==> config.mk <==
export PLATFORM = ihp-sg13g2
export DESIGN_NAME = sum_hi_ctrl
export DESIGN_NICKNAME = d
export VERILOG_FILES = /design/src/rtl/sum_hi_pkg.sv /design/src/rtl/sum_hi_ctrl.sv
export SDC_FILE = /design/constraint.sdc
export NUM_CORES = 1
export LEC_CHECK = 0
export BUFFER_PORTS_ARGS = -buffer_cell sg13g2_buf_2
export CORE_MARGIN = 24
export CORE_UTILIZATION = 34
export CTS_CLUSTER_SIZE = 5
export DETAILED_ROUTE_END_ITERATION = 8
export GPL_ROUTABILITY_DRIVEN = 1
export HOLD_SLACK_MARGIN = 0.06
export SLEW_MARGIN = 5
export SYNTH_ARGS = -nofsm -noshare
export SYNTH_HDL_FRONTEND = slang
export SYNTH_SLANG_ARGS = --single-unit
==> constraint.sdc <==
create_clock -name clk -period 5.1 [get_ports clk]
set_input_delay 1.53 -clock clk [delete_from_list [all_inputs] [get_ports clk]]
set_output_delay 1.53 -clock clk [all_outputs]
set_load 0.005 [all_outputs]
==> src/rtl/sum_hi_pkg.sv <==
// Shared constants and state encoding for the bilateral-filter weight-sum controller.
// The tree width follows from the weight width and the tap count.
package sum_hi_pkg;

    localparam int HI_W   = 14;
    localparam int TAPS   = 121;
    localparam int TREE_W = HI_W + $clog2(TAPS);

    typedef enum logic [1:0] {
        IDLE = 2'd0,
        ACC  = 2'd1,
        OUT  = 2'd2
    } state_e;

    // Wide enough that num_pass full-scale tree results cannot overflow.
    function automatic int acc_width(input int tree_w, input int num_pass);
        return tree_w + $clog2(num_pass);
    endfunction

endpackage

==> src/rtl/sum_hi_ctrl.sv <==
// Sequences the weight-sum tree over NUM_PASS evaluations per pixel, accumulates them,
// and hands the pixel sum downstream with its position in the frame.
module sum_hi_ctrl #(
    parameter int NUM_PASS      = 3,
    parameter int PIX_PER_FRAME = 4096,
    parameter int TREE_W        = 21,
    localparam int ACC_W        = sum_hi_pkg::acc_width(TREE_W, NUM_PASS),
    localparam int PIX_W        = (PIX_PER_FRAME > 1) ? $clog2(PIX_PER_FRAME) : 1
) (
    input  logic              clk,
    input  logic              rst,
    input  logic              clr,
    input  logic              in_valid,
    output logic              in_ready,
    output logic              tree_en,
    input  logic [TREE_W-1:0] tree_sum,
    output logic [TREE_W-1:0] hold_sum,
    output logic              out_valid,
    input  logic              out_ready,
    output logic [ACC_W-1:0]  out_sum,
    output logic [PIX_W-1:0]  pix_idx,
    output logic              frame_done
);
    import sum_hi_pkg::*;

    localparam int CNT_W = $clog2(NUM_PASS + 1);
    localparam logic [CNT_W-1:0] LAST_CNT = CNT_W'(NUM_PASS - 1);
    localparam logic [PIX_W-1:0] LAST_PIX = PIX_W'(PIX_PER_FRAME - 1);

    state_e            state_q, state_d;
    logic [ACC_W-1:0]  acc_q, acc_d;
    logic [TREE_W-1:0] hold_q, hold_d;
    logic [CNT_W-1:0]  pass_q, pass_d;
    logic [PIX_W-1:0]  pix_q, pix_d;
    logic              frame_done_q, frame_done_d;
    logic              accept;
    logic              out_hs;

    // Gating with rst keeps the tree idle while the block is held in reset.
    assign in_ready   = !rst && !clr && ((state_q != OUT) || out_ready);
    assign accept     = in_valid && in_ready;
    assign tree_en    = accept;
    assign out_valid  = (state_q == OUT) && !clr;
    assign out_hs     = out_valid && out_ready;
    assign hold_sum   = hold_q;
    assign out_sum    = acc_q;
    assign pix_idx    = pix_q;
    assign frame_done = frame_done_q;

    always_comb begin
        state_d      = state_q;
        acc_d        = acc_q;
        hold_d       = hold_q;
        pass_d       = pass_q;
        pix_d        = pix_q;
        frame_done_d = 1'b0;

        if (accept) begin
            hold_d = tree_sum;
        end

        if (clr) begin
            state_d = IDLE;
            pass_d  = '0;
            pix_d   = '0;
        end else begin
            if (out_hs) begin
                pix_d        = (pix_q == LAST_PIX) ? '0 : pix_q + 1'b1;
                frame_done_d = (pix_q == LAST_PIX);
            end
            case (state_q)
                // A beat accepted while presenting a result starts the next pixel directly.
                IDLE, OUT: begin
                    if (accept) begin
                        acc_d   = ACC_W'(tree_sum);
                        pass_d  = CNT_W'(1);
                        state_d = (NUM_PASS == 1) ? OUT : ACC;
                    end else if ((state_q == OUT) && out_ready) begin
                        state_d = IDLE;
                        pass_d  = '0;
                    end
                end
                ACC: begin
                    if (accept) begin
                        acc_d  = acc_q + ACC_W'(tree_sum);
                        pass_d = pass_q + 1'b1;
                        if (pass_q == LAST_CNT) begin
                            state_d = OUT;
                        end
                    end
                end
                default: state_d = IDLE;
            endcase
        end
    end

    always_ff @(posedge clk or posedge rst) begin
        if (rst) begin
            state_q      <= IDLE;
            acc_q        <= '0;
            hold_q       <= '0;
            pass_q       <= '0;
            pix_q        <= '0;
            frame_done_q <= 1'b0;
        end else begin
            state_q      <= state_d;
            acc_q        <= acc_d;
            hold_q       <= hold_d;
            pass_q       <= pass_d;
            pix_q        <= pix_d;
            frame_done_q <= frame_done_d;
        end
    end

endmodule

* Yosys cells after proc, flatten, opt, wreduce, memory -nomap -nowiden
Cells that the tools add are included.
Operators by class: bitwise gates (word level) 1, add/subtract/negate cells 3, equality and inequality tests 10, reduce and logical (&&, ||, !) cells 17, mux-type cells 17
Operators by type and width (count):
- two-way mux 23 bit | 2
- case mux 23 bit (2 select lines) | 1
- two-way mux 12 bit | 3
- adder 23 x 21 -> 23 bit | 1
- two-way mux 2 bit | 7
- adder 12 x 1 -> 12 bit, second input constant | 1
- == test 12 bit, second input constant | 1
- case mux 2 bit (2 select lines) | 2
- logical AND 1 bit | 6
- != test 2 bit, second input constant | 3
- != test 3 bit, second input constant | 2
- AND reduction 3 bit | 2
- == test 2 bit, second input constant | 2
- != test 4 bit, second input constant | 1
- AND reduction 4 bit | 1
- nonzero test 2 bit | 2
- nonzero test 3 bit | 1
- adder 2 x 1 -> 2 bit, second input constant | 1
- == test 2 x 1 -> 1 bit, second input constant | 1
- zero test 1 bit | 2
- zero test 2 bit | 1
- two-way mux 1 bit | 2
- OR reduction 2 bit | 1
- logical OR 1 bit | 1
- inverter 1 bit | 1
Storage, ports and cells: word-level logic and storage cells 54, register bits 61, output and inout port bits 60, input bits 26

* Depth between registers and ports, before layout
Gate-level depths: netlist of the first run.
depth after elaboration 7, depth in mapped cells 15, gate-level depth less buffers 12

* Worst setup path after synthesis of the first run
No wires, ideal clock.
path type input port to output port, start point in out_ready, end point out tree_en, setup slack 1.313 ns, data arrival time 2.257 ns, stages 7, required time 3.570 ns, path buffers 3, path through nor2_1 -> nor3_1 -> nand2_1 -> buf_1 -> inv_1 -> buf_1 -> buf_1
On the way: word-level cells in the longest chain between the ends 3
RTL lines:
- from (decl) | RTL line sum_hi_ctrl.sv:19 | input logic out_ready,
- logical OR 1 bit | RTL line sum_hi_ctrl.sv:40 | assign in_ready = !rst && !clr && ((state_q != OUT) || out_ready);
- logical AND 1 bit | RTL line sum_hi_ctrl.sv:40
- net in_ready | RTL line sum_hi_ctrl.sv:14 | output logic in_ready,
- logical AND 1 bit | RTL line sum_hi_ctrl.sv:41 | assign accept = in_valid && in_ready;
- to (decl) | RTL line sum_hi_ctrl.sv:15 | output logic tree_en,
The timed path passes the listed nets, and every way through them passes these cells.

* Worst setup path in the final report of the first run
start point in out_ready, end point out tree_en
On the way: word-level cells in the longest chain between the ends 3
RTL lines (RTL line):
- logical OR 1 bit | sum_hi_ctrl.sv:40
- logical AND 1 bit | sum_hi_ctrl.sv:40
- logical AND 1 bit | sum_hi_ctrl.sv:41
Every way passes these cells.

==> flow_summary.json, run 1 <==
{
  "outcome": "finished, violations left",
  "violations": "fanout limit",
  "setup_viol": 0,
  "hold_viol_final": 0,
  "area_growth_pct": 19.97,
  "row_count": 38,
  "powerDensity_nw_per_um2": 215.1,
  "cts_resized": 0,
  "finalPower_w": 0.001941,
  "grt_pass1_vias": 4153,
  "synth_nets": 572,
  "track_usage": 0.06308,
  "rsz0062_at_grt": "no",
  "worst_slew_pin_slew_ns": 0.3174,
  "synthFlopType": "dfrbpq_1",
  "cts_buffers": 17,
  "vdd_drop_max_v": 0.005405,
  "clk_latency_ns": 0.30,
  "slew_violations": 0,
  "wirelength_um": 18020,
  "final.setup.worst_slack_ns": 1.376,
  "mostFrequentLayoutCells": "o21ai_1 (86), buf_2 (85), nor2_1 (70), dfrbpq_1 (61), buf_1 (51)",
  "hpwl_um": 14000,
  "clkTransAtPathRegs_ns": 0.03,
  "start_kind": "input pin",
  "route.detailed.drc": 0,
  "reg2reg_slack_ns": 2.80,
  "cts_num_sinks": 61,
  "end_kind": "output port",
  "maxCapViolations": 0,
  "arrival_ns": 2.19,
  "dp_slack_ns": 1.390,
  "synthCells": 546,
  "ant_nets": 0,
  "gr-total-overflow": 0,
  "cts-root-buf": "buf_8",
  "worstPathRequired_ns": 3.57,
  "leakagePower_nw": 818.3,
  "cts_tree": "done",
  "maxSlewHeadroom": 0.8734,
  "viasPerCell": 6.459,
  "synth_area_um2": 7523,
  "ys_ff_latch": 61,
  "period_share": 0.7301,
  "io_pins": 86,
  "place_congestion": 0.5297,
  "antenna_found_initial": 0,
  "stdcell_count": 656,
  "tap_cells": 0,
  "finalSetupTns_ns": 0,
  "grt_pass1_wl_um": 27960,
  "portBuffers": 85,
  "n_antenna_cell": 0,
  "die_area_um2": 38710,
  "die_x_um": 196.7,
  "critPathMaxFanout": 8,
  "ys_types": 30,
  "grt_max_degree": 17,
  "htree_num_levels": 4,
  "num_vias": 4237,
  "cts_buffer_depth": 2,
  "yosysSeqAreaShare": 0.3973,
  "synth_area_per_cell_um2": 13.78,
  "drv_fanout": 1,
  "finClkSkew_ns": 0.01004,
  "max_freq_ghz": 0.2686,
  "coreArea_um2": 21300,
  "dpl.cell_count": 636,
  "dr.pass1.iters": 5,
  "hp-class": "flip-flop to flip-flop",
  "die_height_um": 196.7,
  "yosysWarnings": 1,
  "layout_commonest_cell": "o21ai_1",
  "layout.nets": 681,
  "hold_buffers": 0,
  "drt_iter0_markers": 276,
  "avgRoutedWirePerCell_um": 27.47,
  "fin_util": 0.4236,
  "fill_cells": 1341,
  "drive_above_1_share": 0.1677,
  "crit_type": "input pin to output port",
  "cts_setup_buffers": 0,
  "initial_core_util": 0.3531,
  "period_needed_ns": 3.724
}
per-stage QoR:
stage,area (µm²),hold slack [ns]
floorplan,7523,0.2702
global placement,8259,0.2728
detailed placement,8259,0.2753
CTS,9025,0.2868
global route,9025,0.3024
finish,9025,0.2827
flip-flops by register name, summed over array words and instances (netlist names):
| name | flops |
|---|---|
| frame_done | 1 |
| state_q | 2 |
| pix_idx | 12 |
| hold_sum | 21 |
| pass_q | 2 |
| out_sum | 23 |
worst max-delay path: stages:
cell and delay (ns):
buf_2 0.08, nor2_1 0.05, nor3_1 0.12, nand2_1 0.10, inv_1 0.18, buf_2 0.14
per-layer routing:
layer | share of wire | wire length, µm | up-vias | GRT usage
Metal2 | 0.50 | 8961 | 1950 | 0.1524
Metal4 | 0.031 | 554 | 0 | 0
Metal5 | 0 | 0 | - | 0
Metal3 | 0.47 | 8506 | 118 | 0.1049
Metal1 | - | - | 2169 | -
path summary, 6_finish.rpt:
kind,cells after the start,end,startpoint
min reg2reg,2,hold_sum[19]$_DFFE_PP0P_,hold_sum[19]$_DFFE_PP0P_
min in group asynchronous,2,pass_q[1]$_DFFE_PP0P_,rst
max in group asynchronous,5,out_sum[6]$_DFFE_PP0P_,rst
max reg2reg,12,out_sum[22]$_DFFE_PP0P_,out_sum[1]$_DFFE_PP0P_
max,6,tree_en,out_ready
min,2,hold_sum[19]$_DFFE_PP0P_,hold_sum[19]$_DFFE_PP0P_
cells by family after synthesis:
logic type / Yosys count / synth area share
buf+inv: 75 / 0.07478
simple gates: 217 / 0.2424
xor+xnor: 13 / 0.02509
compound gates: 162 / 0.2170
flops: 61 / 0.3973
mux: 18 / 0.04342
Yosys cell counts, types with 9 or more instances:
master | number | area share
a221oi_1 | 16 | 0.031
nand4_1 | 11 | 0.016
and2_1 | 9 | 0.011
nor2_1 | 70 | 0.068
mux2_1 | 18 | 0.043
nand3_1 | 22 | 0.027
nand2b_1 | 15 | 0.018
a22oi_1 | 16 | 0.023
nand2_1 | 47 | 0.045
o21ai_1 | 86 | 0.10
or2_1 | 9 | 0.011
a21oi_1 | 33 | 0.040
buf_1 | 37 | 0.036
dfrbpq_1 | 61 | 0.40
inv_1 | 29 | 0.021
nor3_1 | 15 | 0.018
area by class of cell:
class	count	area, µm²	area share
multi-input combinational	410	3972	0.4401
sequential	61	2988	0.3311
timing repair buffer	136	1141	0.1265
inverter	29	157.9	0.01749
clock inverter	3	16.33	0.001809
clock buffer	17	749.3	0.08303
report_power, final:
part / switching (W) / internal [W] / total [W]
registers: 0.0000683 / 0.000769 / 0.000837
clock network: 0.000183 / 0.000471 / 0.000654
logic: 0.000255 / 0.000195 / 0.000450
total: 0.000506 / 0.00143 / 0.00194
(Power assumes the default switching activity.)
==> run 2: changes to the inputs <==
==> constraint.sdc (replaced) <==
create_clock -name clk -period 3.8 [get_ports clk]
set_input_delay 1.14 -clock clk [delete_from_list [all_inputs] [get_ports clk]]
set_output_delay 1.14 -clock clk [all_outputs]
set_load 0.005 [all_outputs]
==> flow_summary.json, run 2 (synthesized netlist as in run 1, its figures left out) <==
{
  "critPathMaxFanout": 7,
  "multiInputGateArea_um2": 3972,
  "crit_type": "input pin to flip-flop",
  "regArea_um2": 2988,
  "antenna_found_initial": 0,
  "end_kind": "flip-flop",
  "r2r_start": "out_sum[1]$_DFFE_PP0P_",
  "gr-total-overflow": 0,
  "powerDensity_nw_per_um2": 288.2,
  "viasPerCell": 6.467,
  "period_share": 0.8177,
  "clk_latency_ns": 0.30,
  "die_x_um": 196.7,
  "die_height_um": 196.7,
  "mostFrequentLayoutCells": "o21ai_1 (86), buf_2 (85), nor2_1 (70), dfrbpq_1 (61), buf_1 (54)",
  "crit_top_cell": "nand4_1",
  "worstPathRequired_ns": 3.96,
  "max_freq_ghz": 0.3218,
  "drt_iter0_markers": 263,
  "io_pins": 86,
  "start_kind": "input pin",
  "crit_end": "out_sum[22]$_DFFE_PP0P_",
  "wl_metal3_um": 8515,
  "vdd_drop_max_v": 0.005858,
  "track_usage": 0.06345,
  "cts_resized": 0,
  "reg2reg_to": "out_sum[22]$_DFFE_PP0P_",
  "drive_above_1_share": 0.1669,
  "reg2reg_slack_ns": 1.38,
  "period_needed_ns": 3.107,
  "metal4_length_um": 654,
  "cts_num_sinks": 61,
  "grt_pass1_vias": 4272,
  "cts_buffers": 17,
  "initial_core_util": 0.3531,
  "n_antenna_cell": 0,
  "grt_pass1_wl_um": 28530,
  "tap_cells": 0,
  "area_growth_pct": 20.26,
  "num_vias": 4262,
  "wl_metal2_um": 9072,
  "cts_tree": "done",
  "cts-root-buf": "buf_8",
  "row_count": 38,
  "dr.pass1.iters": 4,
  "coreArea_um2": 21300,
  "fill_cells": 1347,
  "violations": "fanout limit",
  "hpwl_um": 14330,
  "place_congestion": 0.5323,
  "slew_violations": 0,
  "leakagePower_nw": 815.1,
  "maxSlewHeadroom": 0.8180,
  "hp-class": "flip-flop to flip-flop",
  "cts_setup_buffers": 0,
  "final_area_um2": 9047,
  "layout.nets": 684,
  "setup_viol": 0,
  "ant_nets": 0,
  "layout_commonest_cell": "o21ai_1",
  "route.detailed.drc": 0,
  "drv_fanout": 1,
  "worst_slew_pin_slew_ns": 0.4564,
  "grt_max_degree": 17,
  "critPathLaunch": "tree_sum[2]",
  "path_cells": "buf_2 -> nor2_1 -> nor2_1 -> a221oi_1 -> a21oi_2 -> o21ai_1 -> o21ai_1 -> nand4_1 -> nand4_1 -> nand4_1 -> nand3_1 -> a21o_1 -> a21oi_1",
  "reg2regPathDepth": 12,
  "portBuffers": 85,
  "cp_slowest_cell": "a221oi_1",
  "die_area_um2": 38710,
  "cts_buffer_depth": 2,
  "wirelength_um": 18250,
  "rsz0062_at_grt": "no",
  "largest_reg_flops": 23,
  "avgRoutedWirePerCell_um": 27.69,
  "hold_buffers": 0,
  "clkTransAtPathRegs_ns": 0.03,
  "maxCapViolations": 0,
  "hold_viol_final": 0,
  "placed_area_um2": 8281,
  "finClkSkew_ns": 0.01380,
  "slowest_delay_ns": 0.41,
  "finalSetupTns_ns": 0,
  "outcome": "finished, violations left",
  "htree_num_levels": 4,
  "arrival_ns": 3.27
}
[run 2: changes by cell type in the layout (fill, tap and decap cells not counted), sizes merged]
cell / previous run / this run
buf: 153 / 156
[run 2: layout make-up]
| cell class | count | share of cell area |
|---|---|---|
| multi-input cells | 410 | 0.4390 |
| flip-flops and latches | 61 | 0.3303 |
| repair buffers | 139 | 0.1286 |
| clock buffers | 17 | 0.08283 |
| inverters | 29 | 0.01745 |
| clock inverters | 3 | 0.001805 |
[run 2: how the worst min path moves through the flow]
stage | start | endpoint | slack (ns) | cells past startpoint
after floorplan | hold_sum[10]$_DFFE_PP0P_ | hold_sum[10]$_DFFE_PP0P_ | 0.27 | 2
after global placement | hold_sum[14]$_DFFE_PP0P_ | hold_sum[14]$_DFFE_PP0P_ | 0.27 | 2
after detailed placement | hold_sum[6]$_DFFE_PP0P_ | hold_sum[6]$_DFFE_PP0P_ | 0.28 | 2
after CTS | hold_sum[11]$_DFFE_PP0P_ | hold_sum[11]$_DFFE_PP0P_ | 0.29 | 2
after global routing | hold_sum[11]$_DFFE_PP0P_ | hold_sum[11]$_DFFE_PP0P_ | 0.31 | 2
final | hold_sum[11]$_DFFE_PP0P_ | hold_sum[11]$_DFFE_PP0P_ | 0.29 | 2
[run 2: per-layer routing]
| layer | global-route usage | part of all wire |
|---|---|---|
| Metal2 | 0.1524 | 0.50 |
| Metal5 | 0 | 0.00011 |
| Metal4 | 0.001480 | 0.036 |
| Metal3 | 0.1051 | 0.47 |
[run 2: metrics by stage]
stage	util	hold WS, ns	instances	setup slack, ns	power, W
3_5_place_dp	0.3887	0.2770	639	0.4367	0.001739
3_3_place_gp	0.3887	0.2710	639	0.5418	0.001712
2_1_floorplan	-	0.2702	546	0.7935	0.001528
6_report	0.4246	0.2866	659	0.6929	0.002607
5_1_grt	0.4246	0.3055	659	0.4432	0.002741
4_1_cts	0.4246	0.2881	659	0.7105	0.002625
[run 2: power breakdown]
part	total, W	internal (W)	switching, W
Combinational	0.000609	0.000262	0.000347
Clock	0.000876	0.000631	0.000245
Sequential	0.00112	0.00103	0.0000908
[run 2: critical path, delay by kind of cell]
family	cells	cell delay, ns
buffers and inverters	1	0.09
AOI/OAI and AO/OA	6	1.23
and+or+nand+nor	6	0.81
==> run 3: changes to the inputs <==
--- a/config.mk
+++ b/config.mk
@@ -5,6 +5,7 @@
 export SDC_FILE = /design/constraint.sdc
 export NUM_CORES = 1
 export LEC_CHECK = 0
+export ABC_AREA = 1
 export BUFFER_PORTS_ARGS = -buffer_cell sg13g2_buf_2
 export CORE_MARGIN = 24
 export CORE_UTILIZATION = 34
==> constraint.sdc (replaced) <==
create_clock -name clk -period 2.8 [get_ports clk]
set_input_delay 0.84 -clock clk [delete_from_list [all_inputs] [get_ports clk]]
set_output_delay 0.84 -clock clk [all_outputs]
set_load 0.005 [all_outputs]
==> flow_summary.json, run 3 <==
{
  "yosys-top-cells-count": "inv_1 (90), nand2_1 (90), o21ai_1 (71), dfrbpq_1 (61), a21oi_1 (40)",
  "wirelength_um": 14480,
  "dpl.cell_count": 587,
  "stdcell_count": 607,
  "drt_iter0_markers": 151,
  "portBuffers": 85,
  "viasPerCell": 5.606,
  "htree_num_levels": 4,
  "mostFrequentLayoutCells": "inv_1 (92), nand2_1 (90), buf_2 (85), o21ai_1 (71), dfrbpq_1 (61)",
  "cts_setup_buffers": 0,
  "dr.pass1.iters": 5,
  "gr-total-overflow": 0,
  "ys_types": 26,
  "grt_pass1_wl_um": 22120,
  "area_growth_pct": 19.59,
  "synth_nets": 515,
  "cts_resized": 0,
  "hold_buffers": 0,
  "n_antenna_cell": 0,
  "cts_buffer_depth": 2,
  "die_area_um2": 34660,
  "slew_violations": 0,
  "antenna_found_initial": 0,
  "dp_slack_ns": -0.07037,
  "synth_top_area_cell": "dfrbpq_1",
  "hpwl_um": 11810,
  "cts_tree": "done",
  "violations": "fanout limit",
  "crit_top_cell": "nand2_2",
  "netlist.area_leader.share": 0.4603,
  "synthCells": 489,
  "cts_num_sinks": 61,
  "cts-root-buf": "buf_4",
  "die_x_um": 186.2,
  "hp-class": "flip-flop to flip-flop",
  "drv_fanout": 1,
  "clkTransAtPathRegs_ns": 0.03,
  "drive_above_1_share": 0.2142,
  "synth.top_cells.by_area": "dfrbpq_1 (46%), nand2_1 (10%), o21ai_1 (9.9%)",
  "maxSlewHeadroom": 0.9026,
  "vdd_drop_max_v": 0.004124,
  "row_count": 35,
  "maxCapViolations": 0,
  "ys_ff_latch": 61,
  "num_vias": 3403,
  "synth_area_per_cell_um2": 13.28,
  "period_share": 0.9033,
  "worst_slew_pin_slew_ns": 0.2443,
  "track_usage": 0.05701,
  "hold_viol_final": 0,
  "die_height_um": 186.2,
  "final.setup.worst_slack_ns": 0.2707,
  "grt_max_degree": 17,
  "rsz0062_at_grt": "no",
  "outcome": "finished, violations left",
  "arrival_ns": 2.74,
  "start_kind": "input pin",
  "critPathMaxFanout": 4,
  "powerDensity_nw_per_um2": 351.4,
  "layout.nets": 632,
  "slowest_delay_ns": 0.15,
  "cts_buffers": 17,
  "end_kind": "flip-flop",
  "yosysWarnings": 1,
  "synthFlopType": "dfrbpq_1",
  "cp_slowest_cell": "o21ai_1",
  "place_congestion": 0.4951,
  "grt_pass1_vias": 3396,
  "ant_nets": 0,
  "clk_latency_ns": 0.33,
  "path_cells": "buf_2 -> nand2_2 -> o21ai_1 -> nand2_2 -> nand2_2 -> nand3_1 -> nand2_2 -> nand2_2 -> nand2_2 -> nand3_1 -> nand2_2 -> nand3_1 -> nand2_2 -> a21oi_2 -> o21ai_1 -> nand3_1 -> nand2b_2 -> nand4_1 -> nand2_2 -> nand2_2 -> nand2b_2 -> nand3_1 -> nor2b_1 -> nor2_2",
  "max_freq_ghz": 0.3954,
  "initial_core_util": 0.3562,
  "io_pins": 86,
  "largest_reg_flops": 23,
  "yosysSeqAreaShare": 0.4603,
  "finalSetupTns_ns": 0,
  "leakagePower_nw": 691.1,
  "avgRoutedWirePerCell_um": 23.86,
  "crit_type": "input pin to flip-flop",
  "route.detailed.drc": 0,
  "tap_cells": 0,
  "worstPathRequired_ns": 3.01,
  "period_needed_ns": 2.529,
  "synth_area_um2": 6492,
  "finClkSkew_ns": 0.006580,
  "setup_viol": 0,
  "layout_commonest_cell": "inv_1",
  "coreArea_um2": 18230
}
## run 3: cell count changes in the layout (fill, tap and decap cells not counted), sizes merged, moves of 8 or more
cell,change
inv,+64
nand2,+59
nor2,-42
buf,-27
mux2,-16
a221oi,-15
o21ai,-15
a22oi,-13
nand2b,-11
nand4,-9
or2,-9
and2,-8
nor2b,+8
## run 3: cell type report
cell class | count | area [µm²]
Clock buffer | 17 | 391.9
Clock inverter | 3 | 16.33
Fill cell | 1157 | 10460
Inverter | 93 | 513.5
Multi-Input combinational cell | 321 | 2887
Sequential cell | 61 | 2988
Timing Repair Buffer | 112 | 967.1
## run 3: cells by family after synthesis
group | count (synthesis) | synth area share
XOR/XNOR | 17 | 0.03801
flip-flops | 61 | 0.4603
buffers and inverters | 107 | 0.09503
AND/OR/NAND/NOR | 184 | 0.2325
multiplexers | 2 | 0.005590
AO/OA/AOI/OAI | 118 | 0.1685
## run 3: critical path, delay by kind of cell
| family | cells | cell delay [ns] |
|---|---|---|
| AOI/OAI and AO/OA | 3 | 0.36 |
| buffers and inverters | 1 | 0.07 |
| and+or+nand+nor | 20 | 1.47 |
## run 3: path summary, 6_finish.rpt
check	start	end	slack [ns]	depth (start not counted)
min reg2reg	hold_sum[5]$_DFFE_PP0P_	hold_sum[5]$_DFFE_PP0P_	0.29	2
max reg2reg	out_sum[0]$_DFFE_PP0P_	out_sum[22]$_DFFE_PP0P_	0.63	23
max	tree_sum[0]	out_sum[22]$_DFFE_PP0P_	0.27	24
min	hold_sum[5]$_DFFE_PP0P_	hold_sum[5]$_DFFE_PP0P_	0.29	2
max in group asynchronous	rst	hold_sum[17]$_DFFE_PP0P_	1.26	5
min in group asynchronous	rst	pix_idx[4]$_DFFE_PP0P_	0.95	3
## run 3: routing by layer
layer | wire, µm | global-route usage | vias up
Metal1 | - | - | 1828
Metal2 | 8107 | 0.1463 | 1512
Metal5 | 0 | 0 | -
Metal3 | 6102 | 0.08827 | 63
Metal4 | 273 | 0 | 0
## run 3: through the flow
| stage | area, µm² | total power, W | utilization | hold slack (ns) |
|---|---|---|---|---|
| floorplan | 6494 | 0.001821 | - | 0.2759 |
| global placement | 7356 | 0.002050 | 0.4036 | 0.2768 |
| detailed placement | 7356 | 0.002062 | 0.4036 | 0.2802 |
| CTS | 7764 | 0.002757 | 0.4260 | 0.2901 |
| global route | 7764 | 0.002876 | 0.4260 | 0.3054 |
| finish | 7764 | 0.002728 | 0.4260 | 0.2868 |
## run 3: where the power goes
group	total (W)	internal, W	switching [W]
logic	0.000597	0.000259	0.000337
clock network	0.000685	0.000433	0.000251
registers	0.00145	0.00137	0.0000738
total	0.00273	0.00207	0.000663
